===== src/rtl/pa_bmu_bus_demux.sv =====
// pa_bmu_bus_demux
// Routes one upstream bus master (tt_bmu_*) to NPORT downstream slave ports
// by address region, keeping up to DEPTH transactions outstanding.
// Responses must come back in issue order. An in-order FIFO of port IDs
// therefore tracks which port owns the current response (the head). New
// requests may pipeline behind the outstanding ones only when they target
// the same port as the most recent push.
//
// Ports
//   bmu_clk, cpurst_b          clock, async active-low reset
//   tt_bmu_*                   upstream request / attributes / write data
//   bmu_tt_*                   upstream grant, completion, error, read data
//   pad_bmu_port_base/mask     per-port 12-bit region base/mask (addr[31:20])
//   bmu_port_req / _req_dp     one-hot address-phase / data-phase request
//   bmu_port_addr..write       shared copies of the upstream request fields
//   port_bmu_*                 per-port grant, completion, error, read data
//   bmu_tt_clk_en              upstream clock enable (activity indicator)
//   bmu_dbg_cnt/state/proto_err  outstanding count, FSM state, sticky error

// Region decoder for one downstream port.
module pa_bmu_port_dec (
    input  logic [11:0] addr_hi,
    input  logic [11:0] base,
    input  logic [11:0] mask,
    output logic        hit
);
    assign hit = ((addr_hi & mask) == base);
endmodule

module pa_bmu_bus_demux #(
    parameter int NPORT = 4,
    parameter int DEPTH = 2
) (
    input  logic                  bmu_clk,
    input  logic                  cpurst_b,
    // upstream request
    input  logic                  tt_bmu_req,
    input  logic                  tt_bmu_write,
    input  logic                  tt_bmu_data_req,
    input  logic [31:0]           tt_bmu_addr,
    input  logic [31:0]           tt_bmu_wdata,
    input  logic [1:0]            tt_bmu_size,
    input  logic [3:0]            tt_bmu_prot,
    // upstream response
    output logic                  bmu_tt_grant,
    output logic                  bmu_tt_trans_cmplt,
    output logic                  bmu_tt_acc_err,
    output logic [31:0]           bmu_tt_rdata,
    // region map
    input  logic [NPORT*12-1:0]   pad_bmu_port_base,
    input  logic [NPORT*12-1:0]   pad_bmu_port_mask,
    // downstream request
    output logic [NPORT-1:0]      bmu_port_req,
    output logic [NPORT-1:0]      bmu_port_req_dp,
    output logic [31:0]           bmu_port_addr,
    output logic [31:0]           bmu_port_wdata,
    output logic [1:0]            bmu_port_size,
    output logic [3:0]            bmu_port_prot,
    output logic                  bmu_port_write,
    // downstream response
    input  logic [NPORT-1:0]      port_bmu_grnt,
    input  logic [NPORT-1:0]      port_bmu_trans_cmplt,
    input  logic [NPORT-1:0]      port_bmu_acc_err,
    input  logic [NPORT*32-1:0]   port_bmu_data,
    // misc / debug
    output logic                  bmu_tt_clk_en,
    output logic [2:0]            bmu_dbg_cnt,
    output logic [1:0]            bmu_dbg_state,
    output logic                  bmu_dbg_proto_err
);
    localparam int IW = (NPORT > 1) ? $clog2(NPORT) : 1;
    localparam int PW = (DEPTH > 1) ? $clog2(DEPTH) : 1;
    localparam logic [PW-1:0] PTR_MAX = PW'(DEPTH - 1);
    localparam logic [2:0]    CNT_MAX = 3'(DEPTH);

    typedef enum logic [1:0] {
        ST_IDLE  = 2'b00,
        ST_BUSY  = 2'b01,
        ST_DRAIN = 2'b10
    } state_t;

    logic [NPORT-1:0]           hit;
    logic [NPORT-1:0][11:0]     base_v;
    logic [NPORT-1:0][11:0]     mask_v;
    logic [NPORT-1:0][31:0]     data_v;

    logic [IW-1:0]              sel;
    logic [DEPTH-1:0][IW-1:0]   fifo_id;
    logic [PW-1:0]              wptr, rptr, wptr_prev;
    logic [IW-1:0]              head_id, last_id;
    logic [2:0]                 cnt, cnt_nxt;
    state_t                     state, state_nxt;
    logic                       err_blk, proto_err;

    logic                       busy, issue_ok, push, pop, stray, head_err;
    logic [NPORT-1:0]           head_oh;

    assign base_v = pad_bmu_port_base;
    assign mask_v = pad_bmu_port_mask;
    assign data_v = port_bmu_data;

    // ------------------------------------------------------------------
    // address decode
    // ------------------------------------------------------------------
    for (genvar g = 0; g < NPORT; g++) begin : g_dec
        pa_bmu_port_dec u_dec (
            .addr_hi (tt_bmu_addr[31:20]),
            .base    (base_v[g]),
            .mask    (mask_v[g]),
            .hit     (hit[g])
        );
    end

    // Lowest-index hit wins; unmapped addresses fall through to the last
    // port, which acts as the default slave.
    always_comb begin
        sel = IW'(NPORT - 1);
        for (int i = NPORT - 1; i >= 0; i--) begin
            if (hit[i]) sel = IW'(i);
        end
    end

    // ------------------------------------------------------------------
    // FIFO bookkeeping
    // ------------------------------------------------------------------
    function automatic logic [PW-1:0] ptr_inc(input logic [PW-1:0] p);
        return (p == PTR_MAX) ? '0 : p + PW'(1);
    endfunction

    assign busy      = (cnt != 3'd0);
    assign wptr_prev = (wptr == '0) ? PTR_MAX : wptr - PW'(1);
    assign head_id   = fifo_id[rptr];
    assign last_id   = fifo_id[wptr_prev];
    assign head_oh   = busy ? (NPORT'(1) << head_id) : '0;

    // Pipelining is only safe behind the same port, otherwise responses
    // could return out of order. DRAIN gating also holds off a same-port
    // request that appears while a different-port request is waiting.
    assign issue_ok = tt_bmu_req & (cnt < CNT_MAX) & (~busy | (sel == last_id))
                    & ~err_blk & (state != ST_DRAIN);
    assign push     = issue_ok & port_bmu_grnt[sel];
    assign pop      = |(port_bmu_trans_cmplt & head_oh);
    assign head_err = |(port_bmu_trans_cmplt & port_bmu_acc_err & head_oh);
    // completion from anyone but the head is a slave protocol violation
    assign stray    = |(port_bmu_trans_cmplt & ~head_oh);

    always_comb begin
        cnt_nxt = cnt;
        if (push && !pop)      cnt_nxt = cnt + 3'd1;
        else if (pop && !push) cnt_nxt = cnt - 3'd1;
    end

    always_ff @(posedge bmu_clk or negedge cpurst_b) begin
        if (!cpurst_b) begin
            fifo_id   <= '0;
            wptr      <= '0;
            rptr      <= '0;
            cnt       <= 3'd0;
            err_blk   <= 1'b0;
            proto_err <= 1'b0;
        end else begin
            if (push) begin
                fifo_id[wptr] <= sel;
                wptr          <= ptr_inc(wptr);
            end
            if (pop) rptr <= ptr_inc(rptr);
            cnt       <= cnt_nxt;
            err_blk   <= head_err;
            proto_err <= proto_err | stray;
        end
    end

    // ------------------------------------------------------------------
    // FSM
    // ------------------------------------------------------------------
    always_ff @(posedge bmu_clk or negedge cpurst_b) begin
        if (!cpurst_b) state <= ST_IDLE;
        else           state <= state_nxt;
    end

    always_comb begin
        state_nxt = state;
        case (state)
            ST_IDLE: begin
                if (push) state_nxt = ST_BUSY;
            end
            ST_BUSY: begin
                if (cnt_nxt == 3'd0)                   state_nxt = ST_IDLE;
                else if (tt_bmu_req && sel != last_id) state_nxt = ST_DRAIN;
            end
            ST_DRAIN: begin
                if (cnt_nxt == 3'd0)                   state_nxt = ST_IDLE;
                else if (tt_bmu_req && sel == last_id) state_nxt = ST_BUSY;
            end
            default: state_nxt = ST_IDLE;
        endcase
    end

    // ------------------------------------------------------------------
    // outputs
    // ------------------------------------------------------------------
    assign bmu_port_req       = issue_ok ? (NPORT'(1) << sel) : '0;
    assign bmu_port_req_dp    = tt_bmu_data_req ? head_oh : '0;
    assign bmu_tt_grant       = push;
    assign bmu_tt_trans_cmplt = pop;
    assign bmu_tt_acc_err     = head_err;
    assign bmu_tt_rdata       = busy ? data_v[head_id] : 32'd0;

    assign bmu_port_addr  = tt_bmu_addr;
    assign bmu_port_wdata = tt_bmu_wdata;
    assign bmu_port_size  = tt_bmu_size;
    assign bmu_port_prot  = tt_bmu_prot;
    assign bmu_port_write = tt_bmu_write;

    assign bmu_tt_clk_en     = tt_bmu_req | tt_bmu_data_req | busy;
    assign bmu_dbg_cnt       = cnt;
    assign bmu_dbg_state     = state;
    assign bmu_dbg_proto_err = proto_err;

endmodule


===== config.mk =====
export PLATFORM = ihp-sg13g2
export DESIGN_NAME = pa_bmu_bus_demux
export DESIGN_NICKNAME = d
export VERILOG_FILES = /design/src/rtl/pa_bmu_bus_demux.sv
export SDC_FILE = /design/constraint.sdc
export NUM_CORES = 1
export LEC_CHECK = 0
export ABC_AREA = 1
export BUFFER_PORTS_ARGS = -buffer_cell sg13g2_buf_2
export CAP_MARGIN = 0
export CORE_ASPECT_RATIO = 0.75
export CORE_MARGIN = 20
export CORE_UTILIZATION = 34
export DETAILED_ROUTE_END_ITERATION = 6
export PLACE_DENSITY = 0.95
export RECOVER_POWER = 100
export SYNTH_ARGS = -nofsm -noshare
export SYNTH_HDL_FRONTEND = slang
export SYNTH_HIERARCHICAL = 1
export SYNTH_SLANG_ARGS = --single-unit

===== constraint.sdc =====
create_clock -name bmu_clk -period 2.3 [get_ports bmu_clk]
set_input_delay 0.345 -clock bmu_clk [delete_from_list [all_inputs] [get_ports bmu_clk]]
set_output_delay 0.345 -clock bmu_clk [all_outputs]
set_load 0.03 [all_outputs]

# [Word-level counts from Yosys, hierarchy flattened]
# Cells that the tools add are included.
[op_classes] n_shift=2 add_sub_neg=5 reduce_logical=14 order_cmp=7 eq_ne=11 n_bitwise=19 muxes=29
[op_table] operator="binary-select mux 32 bit (select 2 bit)" n=1
[op_table] operator="2-to-1 mux 32 bit" n=2
[op_table] operator="AND 12 bit" n=3
[op_table] operator="== test 12 bit" n=3
[op_table] operator="2-to-1 mux 2 bit" n=12
[op_table] operator="AND 4 bit" n=4
[op_table] operator="2-to-1 mux 4 bit" n=3
[op_table] operator="OR reduction 4 bit" n=3
[op_table] operator="left shift 1 x 2 -> 4 bit, first input constant" n=2
[op_table] operator="< comparator 1 x 2 -> 1 bit, second input constant" n=3
[op_table] operator="< comparator 2 x 3 -> 1 bit, second input constant" n=2
[op_table] operator="2-to-1 mux 3 bit" n=2
[op_table] operator="inequality test 3 bit, second input constant" n=2
[op_table] operator="case mux 2 bit (3 select lines)" n=1
[op_table] operator="AND 1 bit" n=5
[op_table] operator="logical AND 1 bit" n=5
[op_table] operator="2-to-1 mux 1 bit" n=5
[op_table] operator="bitwise mux 4 bit" n=1
[op_table] operator="inequality test 2 bit, second input constant" n=2
[op_table] operator="NOT 4 bit" n=1
[op_table] operator="bitwise OR 1 bit" n=4
[op_table] operator="adder 3 x 1 -> 3 bit, second input constant" n=1
[op_table] operator="logical NOT 3 bit" n=1
[op_table] operator="< comparator 3 x 2 -> 1 bit, second input constant" n=1
[op_table] operator="15 further kinds" n=18
[totals] ff_bits=13 word_cells=95 in_bits=311 out_inout_bits=121

# [Depth between registers and ports, before layout]
# Gate-level depths: netlist (run 1).
[depth] ltp_word=18 mapped_depth=23 depth_no_buf=23

# [Cells and area by module]
# Netlist (run 1), hierarchy kept.
[by_module_without_submodules] module="pa_bmu_bus_demux" n_inst=1 cells_each=333 area_per_inst_um2=3401.3
[by_module_without_submodules] module="pa_bmu_port_dec" n_inst=3 cells_each=40 area_per_inst_um2=411.9

# [Worst setup path before layout (run 1)]
# OpenSTA, ideal clock, no wires.
[synth_timing] path_kind="input to register" from="input port pad_bmu_port_mask[7]" to="register state[1] (netlist: bmu_dbg_state[1])" path_buffers=0 setup_time_ns=0.121 t_required_ns=2.179 slack_ns=0.315 arrival_time_ns=1.864 cell_stages=20 path_cell_list="nand2_2 xor2_1 nand2_1 nor2_2 nand2_1 nor2b_1 nor2_2 inv_1 nand3_1 nand2_1 nand2_1 nand2_2 nand3_1 inv_2 nand2_2 nor2_1 a21oi_2 a21oi_1 nand4_1 nand2_1"
[synth_via] elab_chain_cells=16 elab_cells_between_ends=27
[synth_rtl] item="from (decl)" line_no="51" text="input logic [NPORT*12-1:0] pad_bmu_port_mask,"
[synth_rtl] item="AND 12 bit (*)" line_no="27" text="assign hit = ((addr_hi & mask) == base);"
[synth_rtl] item="== test 12 bit (*)" line_no="27"
[synth_rtl] item="net hit[0]" line_no="82" text="logic [NPORT-1:0] hit;"
[synth_rtl] item="2-to-1 mux 2 bit (*)" line_no="119" text="if (hit[i]) sel = IW'(i);"
[synth_rtl] item="== test 2 bit" line_no="139" text="assign issue_ok = tt_bmu_req & (cnt < CNT_MAX) & (~busy | (sel == last_id))"
[synth_rtl] item="bitwise OR 1 bit" line_no="139"
[synth_rtl] item="AND 1 bit" line_no="139"
[synth_rtl] item="AND 1 bit (2 in a row)" line_no="140" text="& ~err_blk & (state != ST_DRAIN);"
[synth_rtl] item="AND 1 bit (*)" line_no="141" text="assign push = issue_ok & port_bmu_grnt[sel];"
[synth_rtl] item="net bmu_tt_grant" line_no="45" text="output logic bmu_tt_grant,"
[synth_rtl] item="logical NOT 1 bit" line_no="150" text="else if (pop && !push) cnt_nxt = cnt - 3'd1;"
[synth_rtl] item="logical AND 1 bit" line_no="150"
[synth_rtl] item="2-to-1 mux 3 bit" line_no="150"
[synth_rtl] item="2-to-1 mux 3 bit" line_no="149" text="if (push && !pop) cnt_nxt = cnt + 3'd1;"
[synth_rtl] item="logical NOT 3 bit" line_no="188, 192"
[synth_rtl] item="inequality test 3 bit (no line) (tied with other cells)"
[synth_rtl] item="AND reduction 3 bit (no line) or case mux 2 bit (3 select lines) (tied branches)"
[synth_rtl] item="to (signal assigned)" line_no="178" text="else state <= state_nxt;"
[synth_rtl] item="to (decl)" line_no="92" text="state_t state, state_nxt;"
# Mark *: on every way through the listed nets, which the timed path passes. The rest lies on a longest branch. The select of a mux whose other input is x is not followed.
# A chain may end at the register's enable or synchronous reset.

# [Worst setup path in the final report (run 1)]
[layout_timing] from="input port tt_bmu_addr[24]" to="output port bmu_port_req[3]"
[layout_via] elab_cells_between_ends=16
[layout_rtl] item="from (decl)" line_no="40" text="input logic [31:0] tt_bmu_addr,"
[layout_rtl] item="AND 12 bit (*)" line_no="27"
[layout_rtl] item="== test 12 bit (*)" line_no="27"
[layout_rtl] item="net hit[1]" line_no="82"
[layout_rtl] item="2-to-1 mux 2 bit (*) (2 in a row)" line_no="119"
[layout_rtl] item="== test 2 bit" line_no="139"
[layout_rtl] item="bitwise OR 1 bit" line_no="139"
[layout_rtl] item="AND 1 bit" line_no="139"
[layout_rtl] item="AND 1 bit (2 in a row)" line_no="140"
[layout_rtl] item="2-to-1 mux 4 bit (*)" line_no="202" text="assign bmu_port_req = issue_ok ? (NPORT'(1) << sel) : '0;"
[layout_rtl] item="to (decl)" line_no="53" text="output logic [NPORT-1:0] bmu_port_req,"
# Mark *: on every way through the listed nets, which the timed path passes. The rest lies on a longest branch.

==> summary.md, run 1 <==
| Metric | Value |
|---|---|
| Area grow syn2layout | 47.6% |
| Remaining DRCs | 0 |
| #FFs+latches synth | 13 |
| Mapped Cells | 453 |
| Maximum vdd drop | around 14 mV |
| Power per Cell Area | 463 mW/mm^2 |
| Remaining Overflow, GRT | 0 |
| RePlAce Congestion | 0.599 |
| Pre-CTS WS | 16.3 ps |
| Routed WL | a little over 20000 um |
| Final hold viol count | 0 |
| Mean routed wirelength per cell | 29.5 um |
| Skew-Pair Late Insertion Delay | 180 ps |
| GRT Overall Usage | 0.104 |
| Hpwl dp | 18400 um |
| Hold-fix buffers, CTS | 0 |
| IO Pins | roughly 430 |
| Most frequent cells in the layout | 252 x buf_2, 73 x nand2_1, 69 x buf_1 |
| Slew @ Worst Pin | 227 ps |
| Die H | 141 um |
| CTS tree | built |
| Port Buffers | 289 |
| CP required | 1960 ps |
| Initial antenna violation count | 0 |
| Largest net degree at the start of global routing | 9 |
| R2r setup slk | 490 ps |
| CP Cell Sequence | buf_2 > nand2_2 > xor2_1 > nand2_1 > nor2_1 > nand2_1 > nor2b_2 > buf_1 > nor2_2 > inv_1 > nand3_1 > nand2_1 > nand2_1 > nand2_2 > nand2_1 > nor3_1 > buf_2 |
| Final setup viols | 0 |
| Seq/Total Area, Yosys | 0.137 |
| Status | complete, no violations |
| Crit path time final | 2080 ps |
| CORE AREA | 0.0132 mm^2 |
| Post-synth top area share | 0.154 |
| Net count after synthesis | 764 |
| Max-fanout violation count | 0 |
| Die area | 0.0247 mm^2 |
| Hold path cells | 2 |
| Clock tree sinks | 13 |
| Post-Syn Area | 0.00464 mm^2 |
| Reg clk slew, reported paths | 50 ps |
| Origin of the critical flop-to-flop path | bmu_dbg_cnt[1] |
| Routed vias/inst | 5.43 |
| Bufs and invs on worst path | 4 |
| Final net count | about 1000 |
| Synthesized area per cell | 10.2 um^2 |
| CP Data Arrival Time | ~1700 ps |
| First-pass GRT wire length | 28700 um |
| Hold Path Sink | fifo_id[3] |
| CP Launch Point | tt_bmu_addr[24] |
| CP startpoint kind | primary input |
| Hold Crit Start | fifo_id[3] |
| Cell taking the most area after synthesis | a22oi_1 |
| Max-capacitance violation count | 0 |
| Cell family with the largest share of critical-path delay | simple AND/OR/NAND/NOR gates |
| Element type at the critical path end | primary output |
| Root Driver | buf_4 |
| Fmax | around 0.48 GHz |
| Hold WC Path Type | register to register |
| Max-slew violations | 0 |
| Worst setup margin | 224 ps |
| Finished Layout Cells | 691 |
| Skew final | roughly 2.5 ps |
| Placed Instance Area | 0.00683 mm^2 |
| Clock Path Buffers | 2 |
| 1st-iter DRT viols | 267 |
| Initial core utilization | 0.351 |
| Critical path type | primary input to primary output |
| Vias | 3750 |
| Reg2reg end | bmu_dbg_state[1] |
| CP peak stage delay | roughly 170 ps |
| DIE WIDTH | 175 um |
| Inst Count DP | ~680 |
| Commonest non-fill, non-tap cell in the layout | buf_2 |
| Tcrit/Tclk final | 0.902 |
| R2R cell count | 14 |
| Final Cell Area | 0.00685 mm^2 |
| Tap cell count | 0 |
| Largest cells by area after synthesis | a22oi_1 15%, dfrbpq_1 14%, buf_1 14% |
| Fillers | between 800 and 900 |
| Diodes inserted | 0 |
| Relative slew slack | 0.909 |
| Post-synthesis cell type count | 23 |
| P_leak | 422 nW |
| Share of post-route cells with drive strength above 1 | 0.465 |
| Worst Path Max Fanout | 4 |
| Vias in the first global route | ~3800 |
| Hold_ws | 317 ps |
| H-tree Lvls | 1 |
| # rows | 26 |
| Drt pass-1 iters | 4 |
| Num CTS Buffers | 3 |
| Ys Warns | 6 |
| Slowest stage cell, crit path | buf_2 |
| CP most frequent cell | nand2_1 |
| Antenna viol nets, final | 0 |
## per-layer routing
metal	routed length, um	GRT usage	up-vias
Metal1	-	-	1935
Metal2	11200	0.273	1680
Metal4	872	0.00187	2
Metal5	32	0	-
Metal3	8270	0.157	133
## cell type report
type | count | area [um^2] | share of cell area
clock buffers | 3 | 43.5 | 0.00636
multi-input cells | 318 | 3160 | 0.461
flip-flops and latches | 13 | 637 | 0.0930
inverters | 35 | 220 | 0.0321
repair buffers | 321 | 2790 | 0.407
clock inverters | 1 | 5.44 | 0.000795
## registers in the layout (all words and copies together), names as in the netlist
name,count
rptr,1
bmu_dbg_proto_err,1
wptr,1
bmu_dbg_state,2
bmu_dbg_cnt,3
err_blk,1
fifo_id,4
## worst min-delay path: stages, from the launching register on
cell and delay, ps:
dfrbpq_1 200, nand2_1 50, o21ai_1 40
## logic make-up after synthesis
kind of cell              share of synthesized area
AOI/OAI and AO/OA                             0.251
xor gates and xnor gates                      0.110
buffers and inverters                         0.184
DFF                                           0.137
and+or+nand+nor                               0.318
## metrics by stage
step	util	setup TNS, ps	power, W
3_3_place_gp	0.517	0	0.00305
3_5_place_dp	0.517	0	0.00311
5_1_grt	0.519	-17.4	0.00338
6_report	0.519	0	0.00317
4_1_cts	0.521	0	0.00322
2_1_floorplan	-	0	0.00221
## where the power goes
| part | internal [W] | switching (W) | total (W) |
|---|---|---|---|
| registers | 0.000438 | 0.0000660 | 0.000504 |
| logic | 0.000831 | 0.00174 | 0.00257 |
| clock network | 0.0000496 | 0.0000519 | 0.000102 |
| total | 0.00132 | 0.00185 | 0.00317 |
## cells in the mapped netlist
master / instances
nor2_1: 21
nor3_1: 6
buf_1: 87
nand2_2: 37
a22oi_1: 66
inv_2: 16
nand3_1: 11
a21oi_1: 37
nand2b_1: 5
o21ai_1: 11
nor3_2: 2
a21oi_2: 1
nor2b_1: 3
nand4_1: 2
nor2_2: 6
inv_1: 19
xnor2_1: 10
xor2_1: 25
dfrbpq_1: 13
nor2b_2: 2
nand2_1: 70
or2_1: 2
nor4_2: 1
## how the worst max path moves through the flow
stage / endpoint / slack [ps] / cells after the start
global placement: bmu_dbg_state[1] / 110 / 22
CTS: bmu_tt_grant / 140 / 16
global route: bmu_dbg_state[1] / -20 / 22
detailed placement: bmu_dbg_state[1] / 20 / 21
finish: bmu_port_req[3] / 220 / 17
floorplan: bmu_dbg_state[1] / 320 / 20
## repair_timing
item	CTS	global route
hold endpoints to repair	0	0
setup buffers	0	4
resized for setup	0	4
setup endpoints to repair	0	4
No activity file was read; power rests on OpenSTA's default activity.
==> run 2, diff against run 1 <==
--- a/config.mk
+++ b/config.mk
@@ -9,8 +9,7 @@
 export BUFFER_PORTS_ARGS = -buffer_cell sg13g2_buf_2
 export CAP_MARGIN = 0
 export CORE_ASPECT_RATIO = 0.75
-export CORE_MARGIN = 20
-export CORE_UTILIZATION = 34
+export CORE_UTILIZATION = 36
 export DETAILED_ROUTE_END_ITERATION = 6
 export PLACE_DENSITY = 0.95
 export RECOVER_POWER = 100
==> constraint.sdc (replaced) <==
create_clock -name bmu_clk -period 2.6 [get_ports bmu_clk]
set_input_delay 0.39 -clock bmu_clk [delete_from_list [all_inputs] [get_ports bmu_clk]]
set_output_delay 0.39 -clock bmu_clk [all_outputs]
set_load 0.03 [all_outputs]
==> run 2 against run 1 <==
  * Total power is 15% lower
  * Final cell count is 0.72% lower
  * Critical path type unchanged
  * Hold slack worse by 4.0 ps
  * Sequential power is 12% lower
  * Clock skew is 2.9 ps higher
  * Critical path depth is 1 lower
  * Worst setup slack better by 69 ps
  * Non-clock buffer count is 5 lower
  * Core utilization is 2.8 points higher
  * Largest cell class unchanged
  * Register-to-register slack better by 290 ps
  * Count of clock-buffer cells in the layout stayed put
  * Combinational power is 16% lower
  * Critical endpoint is now bmu_tt_grant
==> summary.md, run 2 (same netlist as run 1, synthesis figures left out) <==
| Metric | Value |
|---|---|
| Status | complete, no violations |
| Total power | around 0.0027 W |
| Post-CTS Setup Inserts | 0 |
| Routed length on Metal4 | 539 um |
| Remaining Overflow, GRT | 0 |
| Element type at the critical path end | primary output |
| Final hold viol count | 0 |
| Die H | 133 um |
| Drt pass-1 iters | 4 |
| H-tree Lvls | 1 |
| Origin of the critical flop-to-flop path | bmu_dbg_cnt[1] |
| CP required | between 2000 and 2500 ps |
| P_leak | 382 nW |
| IO Pins | 432 |
| Initial core utilization | 0.376 |
| CP startpoint kind | primary input |
| Hold-fix buffers, CTS | 0 |
| Biggest register | fifo_id |
| Max-capacitance violation count | 0 |
| Die area | 0.0221 mm^2 |
| Antenna viol nets, final | 0 |
| Hold_ws | 313 ps |
| Maximum vdd drop | 6.93 mV |
| Tap cell count | 0 |
| Sequential cell area | 637 um^2 |
| Post_cts resized | 0 |
| Critical path type | primary input to primary output |
| Highest routed metal layer | Metal4 |
| RePlAce Congestion | 0.617 |
| Final net count | 998 |
| First-pass GRT wire length | 26700 um |
| Final setup viols | 0 |
| Power per Cell Area | 400 mW/mm^2 |
| 1st-iter DRT viols | 215 |
| Skew final | 5.35 ps |
| R2r setup slk | 780 ps |
| Vias in the first global route | 3741 |
| Routed vias/inst | 5.46 |
| Reg clk slew, reported paths | roughly 50 ps |
| Metal2 WL | 10000 um |
| Reg2reg end | bmu_dbg_state[1] |
| Root Driver | buf_4 |
| GRT Overall Usage | 0.105 |
| Pre-CTS WS | 219 ps |
| R2R cell count | 14 |
| # rows | 25 |
| Num CTS Buffers | 3 |
| Relative slew slack | 0.905 |
| Worst setup margin | 293 ps |
| DIE WIDTH | 166 um |
| CTS tree | built |
| Most frequent cells in the layout | 228 x buf_2, 88 x buf_1, 73 x nand2_1 |
| CP Data Arrival Time | 1920 ps |
| Tcrit/Tclk final | 0.887 |
| Crit path time final | 2310 ps |
| Clock tree sinks | 13 |
| Max reg flops | 4 |
| Fmax | about 0.43 GHz |
| Area grow syn2layout | 45.4% |
| Skew-Pair Late Insertion Delay | 180 ps |
| Hold Crit Start | bmu_dbg_cnt[2] |
| Hold WC Path Type | register to register |
| Hold Path Sink | bmu_dbg_cnt[2] |
| Commonest non-fill, non-tap cell in the layout | buf_2 |
| Vias | 3746 |
| Largest net degree at the start of global routing | 9 |
| Metal3 WL | around 7900 um |
| Finished Layout Cells | 686 |
| Slew @ Worst Pin | 238 ps |
| Remaining DRCs | 0 |
| Max-fanout violation count | 0 |
| Share of post-route cells with drive strength above 1 | 0.424 |
| CORE AREA | 0.0123 mm^2 |
| Inst Count DP | 682 |
| Port Buffers | roughly 290 |
| Routed WL | 18500 um |
| Initial antenna violation count | 0 |
| Setup_tns | 0 ps |
| Mean routed wirelength per cell | 26.9 um |
| Multi-input gate area | 0.00313 mm^2 |
| Clock Path Buffers | 2 |
| Diodes inserted | 0 |
| RSZ-0062 raised after global routing | no |
| Hpwl dp | 16900 um |
| Hold path cells | 2 |
| Fillers | 786 |
| Worst Path Max Fanout | 5 |
| Max-slew violations | 0 |
run 2: cell types whose count changed in the layout (fill, tap and decap cells not counted):
| cell | delta |
|---|---|
| nor2_1 | +2 |
| nor2b_1 | +3 |
| nor2b_2 | -3 |
| buf_2 | -24 |
| nor2_2 | -2 |
| a21oi_1 | +1 |
| a21oi_2 | -1 |
| buf_1 | +19 |
run 2: per-layer routing:
metal,vias up,track usage
Metal1,1925,-
Metal3,127,0.165
Metal5,-,0
Metal2,1694,0.266
Metal4,0,0.00423
run 2: final cells by class:
cell class	instances	share of cell area
multi-input combinational	318	0.464
timing repair buffer	316	0.401
sequential	13	0.0944
inverter	35	0.0325
clock buffer	3	0.00646
clock inverter	1	0.000807
run 2: worst max-delay path, stage by stage:
cell	delay [ps]
buf_2	90
nand2_2	60
xnor2_1	70
nand2_1	80
nor2_2	90
nand2_1	60
nor2b_1	140
nor2_1	100
inv_1	100
nand3_1	90
nand2_1	50
nand2_1	80
nand2_2	50
nand3_1	190
inv_2	110
buf_2	150
run 2: through the flow:
stage / area [um^2] / utilization
CTS: 6870 / 0.557
detailed placement: 6830 / 0.553
global placement: 6830 / 0.553
finish: 6750 / 0.547
global route: 6750 / 0.547
floorplan: 4640 / -
run 2: worst max-delay path by stage:
stage	cells past startpoint	slack (ps)	endpoint	start
2_1_floorplan	20	570	bmu_dbg_state[1]	pad_bmu_port_mask[7]
3_3_place_gp	21	290	bmu_dbg_state[1]	tt_bmu_addr[28]
3_5_place_dp	21	220	bmu_dbg_state[1]	tt_bmu_addr[27]
4_1_cts	16	300	bmu_tt_grant	tt_bmu_addr[27]
5_1_grt	16	30	bmu_tt_grant	tt_bmu_addr[28]
6_report	16	290	bmu_tt_grant	tt_bmu_addr[28]
run 2: report_power, final:
group / switching [W] / total (W) / internal, W
Combinational: 0.00149 / 0.00216 / 0.000675
Sequential: 0.0000574 / 0.000445 / 0.000388
Clock: 0.0000426 / 0.0000866 / 0.0000437
Total: 0.00159 / 0.00270 / 0.00111
==> run 3, diff against run 2 <==
==> constraint.sdc (replaced) <==
create_clock -name bmu_clk -period 2.7 [get_ports bmu_clk]
set_input_delay 0.405 -clock bmu_clk [delete_from_list [all_inputs] [get_ports bmu_clk]]
set_output_delay 0.405 -clock bmu_clk [all_outputs]
set_load 0.03 [all_outputs]
==> run 3 against run 2 <==
  * Total power is 4.1% lower
  * Flip-flop and latch count stayed put
  * Non-clock buffer count decreased by 1
  * Core utilization is 0.19 points lower
  * Sequential power shrank 4%
  * Design area is 0.35% lower
  * Clock skew is 0.64 ps higher
  * Count of clock-buffer cells in the layout did not move
  * Hold slack gained 0.53 ps
  * Critical endpoint unchanged
==> summary.md, run 3 (same netlist as run 1, synthesis figures left out) <==
| Metric | Value |
|---|---|
| Status | complete, no violations |
| Area grow syn2layout | 44.9% |
| Reg clk slew, reported paths | 50 ps |
| DIE WIDTH | 166 um |
| Skew final | 5.98 ps |
| Num CTS Buffers | 3 |
| Final net count | about 1000 |
| Internal power | between 0.001 and 0.0015 W |
| Initial antenna violation count | 0 |
| Final setup viols | 0 |
| Post-CTS Setup Inserts | 0 |
| RSZ-0062 raised after global routing | no |
| Vias | 3778 |
| Skew-Pair Late Insertion Delay | 180 ps |
| Slowest stage cell, crit path | nand3_1 |
| Routed WL | around 19000 um |
| IO Pins | 432 |
| P_leak | 380 nW |
| First-pass GRT wire length | 26800 um |
| Max-slew violations | 0 |
| Relative slew slack | 0.894 |
| Biggest register | fifo_id |
| Diodes inserted | 0 |
| Worst Path Max Fanout | 5 |
| CP Cell Sequence | buf_2 > nand2_1 > xnor2_1 > nand2_1 > nor2_1 > nand2_1 > nor2b_1 > nand2_1 > nand2_1 > nand2_1 > nand2_1 > nand2_1 > nand2_2 > nand3_1 > inv_2 > buf_2 |
| Hold WC Path Type | register to register |
| CP required | 2300 ps |
| Tap cell count | 0 |
| Commonest non-fill, non-tap cell in the layout | buf_2 |
| Switching Share | 0.590 |
| Seq pwr share | 0.165 |
| Element type at the critical path end | primary output |
| Max-fanout violation count | 0 |
| Clock share of power | 0.033 |
| CP Data Arrival Time | 1940 ps |
| Antenna viol nets, final | 0 |
| H-tree Lvls | 1 |
| Slew @ Worst Pin | about 270 ps |
| 1st-iter DRT viols | 221 |
| Final Cell Area | 0.00672 mm^2 |
| # rows | 25 |
| Clock tree sinks | 13 |
| Setup_tns | 0 ps |
| RePlAce Congestion | just over 0.6 |
| Drt pass-1 iters | 4 |
| Power per Cell Area | between 300 and 400 mW/mm^2 |
| Die area | 0.0221 mm^2 |
| Remaining DRCs | 0 |
| GRT Overall Usage | 0.106 |
| Routed vias/inst | 5.52 |
| Most frequent cells in the layout | 228 x buf_2, 87 x buf_1, 76 x nand2_1 |
| CORE AREA | about 0.012 mm^2 |
| Hold_ws | 313 ps |
| Maximum vdd drop | approximately 8.4 mV |
| Crit path time final | approximately 2300 ps |
| Fmax | 0.426 GHz |
| Mean routed wirelength per cell | roughly 27 um |
| Max-capacitance violation count | 0 |
| Root Driver | buf_4 |
| Placed Instance Area | between 0.006 and 0.007 mm^2 |
| Remaining Overflow, GRT | 0 |
| Share of post-route cells with drive strength above 1 | 0.419 |
| Largest net degree at the start of global routing | 9 |
| CP startpoint kind | primary input |
| Critical path type | primary input to primary output |
| Post_cts resized | 0 |
| Hpwl dp | 17000 um |
| Final hold viol count | 0 |
| Finished Layout Cells | 685 |
| CTS tree | built |
| CP most frequent cell | nand2_1 |
| Hold-fix buffers, CTS | 0 |
| Initial core utilization | 0.376 |
| Tcrit/Tclk final | 0.869 |
| Max reg flops | 4 |
| Combinational share of power | 0.802 |
| Clock Path Buffers | 2 |
| Psw | 0.00153 W |
| Vias in the first global route | 3754 |
| Port Buffers | 289 |
| Inst Count DP | 681 |
| Die H | 133 um |
| CP peak stage delay | approximately 200 ps |
-- run 3: cell types whose count changed in the layout (fill, tap and decap cells not counted), sizes merged --
| cell | change |
|---|---|
| buf | -1 |
-- run 3: path summary, 6_finish.rpt --
kind | depth (start not counted) | to | slack, ps | startpoint
worst max register to register | 15 | bmu_dbg_state[1] | 630 | bmu_dbg_cnt[1]
worst min-delay path | 2 | bmu_dbg_cnt[2] | 310 | bmu_dbg_cnt[2]
worst max-delay path | 16 | bmu_tt_grant | 350 | tt_bmu_addr[28]
min in group asynchronous | 1 | bmu_dbg_cnt[2] | 520 | cpurst_b
max in group asynchronous | 2 | fifo_id[0] | 1890 | cpurst_b
worst min register to register | 2 | bmu_dbg_cnt[2] | 310 | bmu_dbg_cnt[2]
-- run 3: layout make-up --
| cell class | count | area, um^2 |
|---|---|---|
| clock buffers | 3 | 43.5 |
| clock inverters | 1 | 5.44 |
| fillers | 809 | 5620 |
| inverters | 35 | 220 |
| multi-input cells | 318 | 3120 |
| flip-flops and latches | 13 | 637 |
| repair buffers | 315 | 2700 |
-- run 3: power by group through the flow --
stage | registers, W | logic, W | clock network (W)
final | 0.000428 | 0.00207 | 0.0000843
after detailed placement | 0.000431 | 0.00219 | 0
after floorplan | 0.000445 | 0.00144 | 0
after global routing | 0.000437 | 0.00225 | 0.0000930
after global placement | 0.000431 | 0.00216 | 0
after CTS | 0.000428 | 0.00219 | 0.0000855
-- run 3: worst max-delay path: cells and delay by family --
family | cells | cell delay, ps
buffers and inverters | 3 | 330
and+or+nand+nor | 12 | 1120
xor gates and xnor gates | 1 | 80
-- run 3: per-layer routing --
layer	global-route usage	vias up	wire [um]
Metal4	0.00423	0	758
Metal3	0.167	159	7850
Metal1	-	1927	-
Metal5	0	-	0
Metal2	0.267	1692	9930
-- run 3: through the flow --
stage          total power, W  worst slack (ps)  utilization
2_1_floorplan         0.00188               655            -
3_3_place_gp          0.00259               375        0.553
3_5_place_dp          0.00262               325        0.553
4_1_cts               0.00271               387        0.557
5_1_grt               0.00278               115        0.545
6_report              0.00259               354        0.545
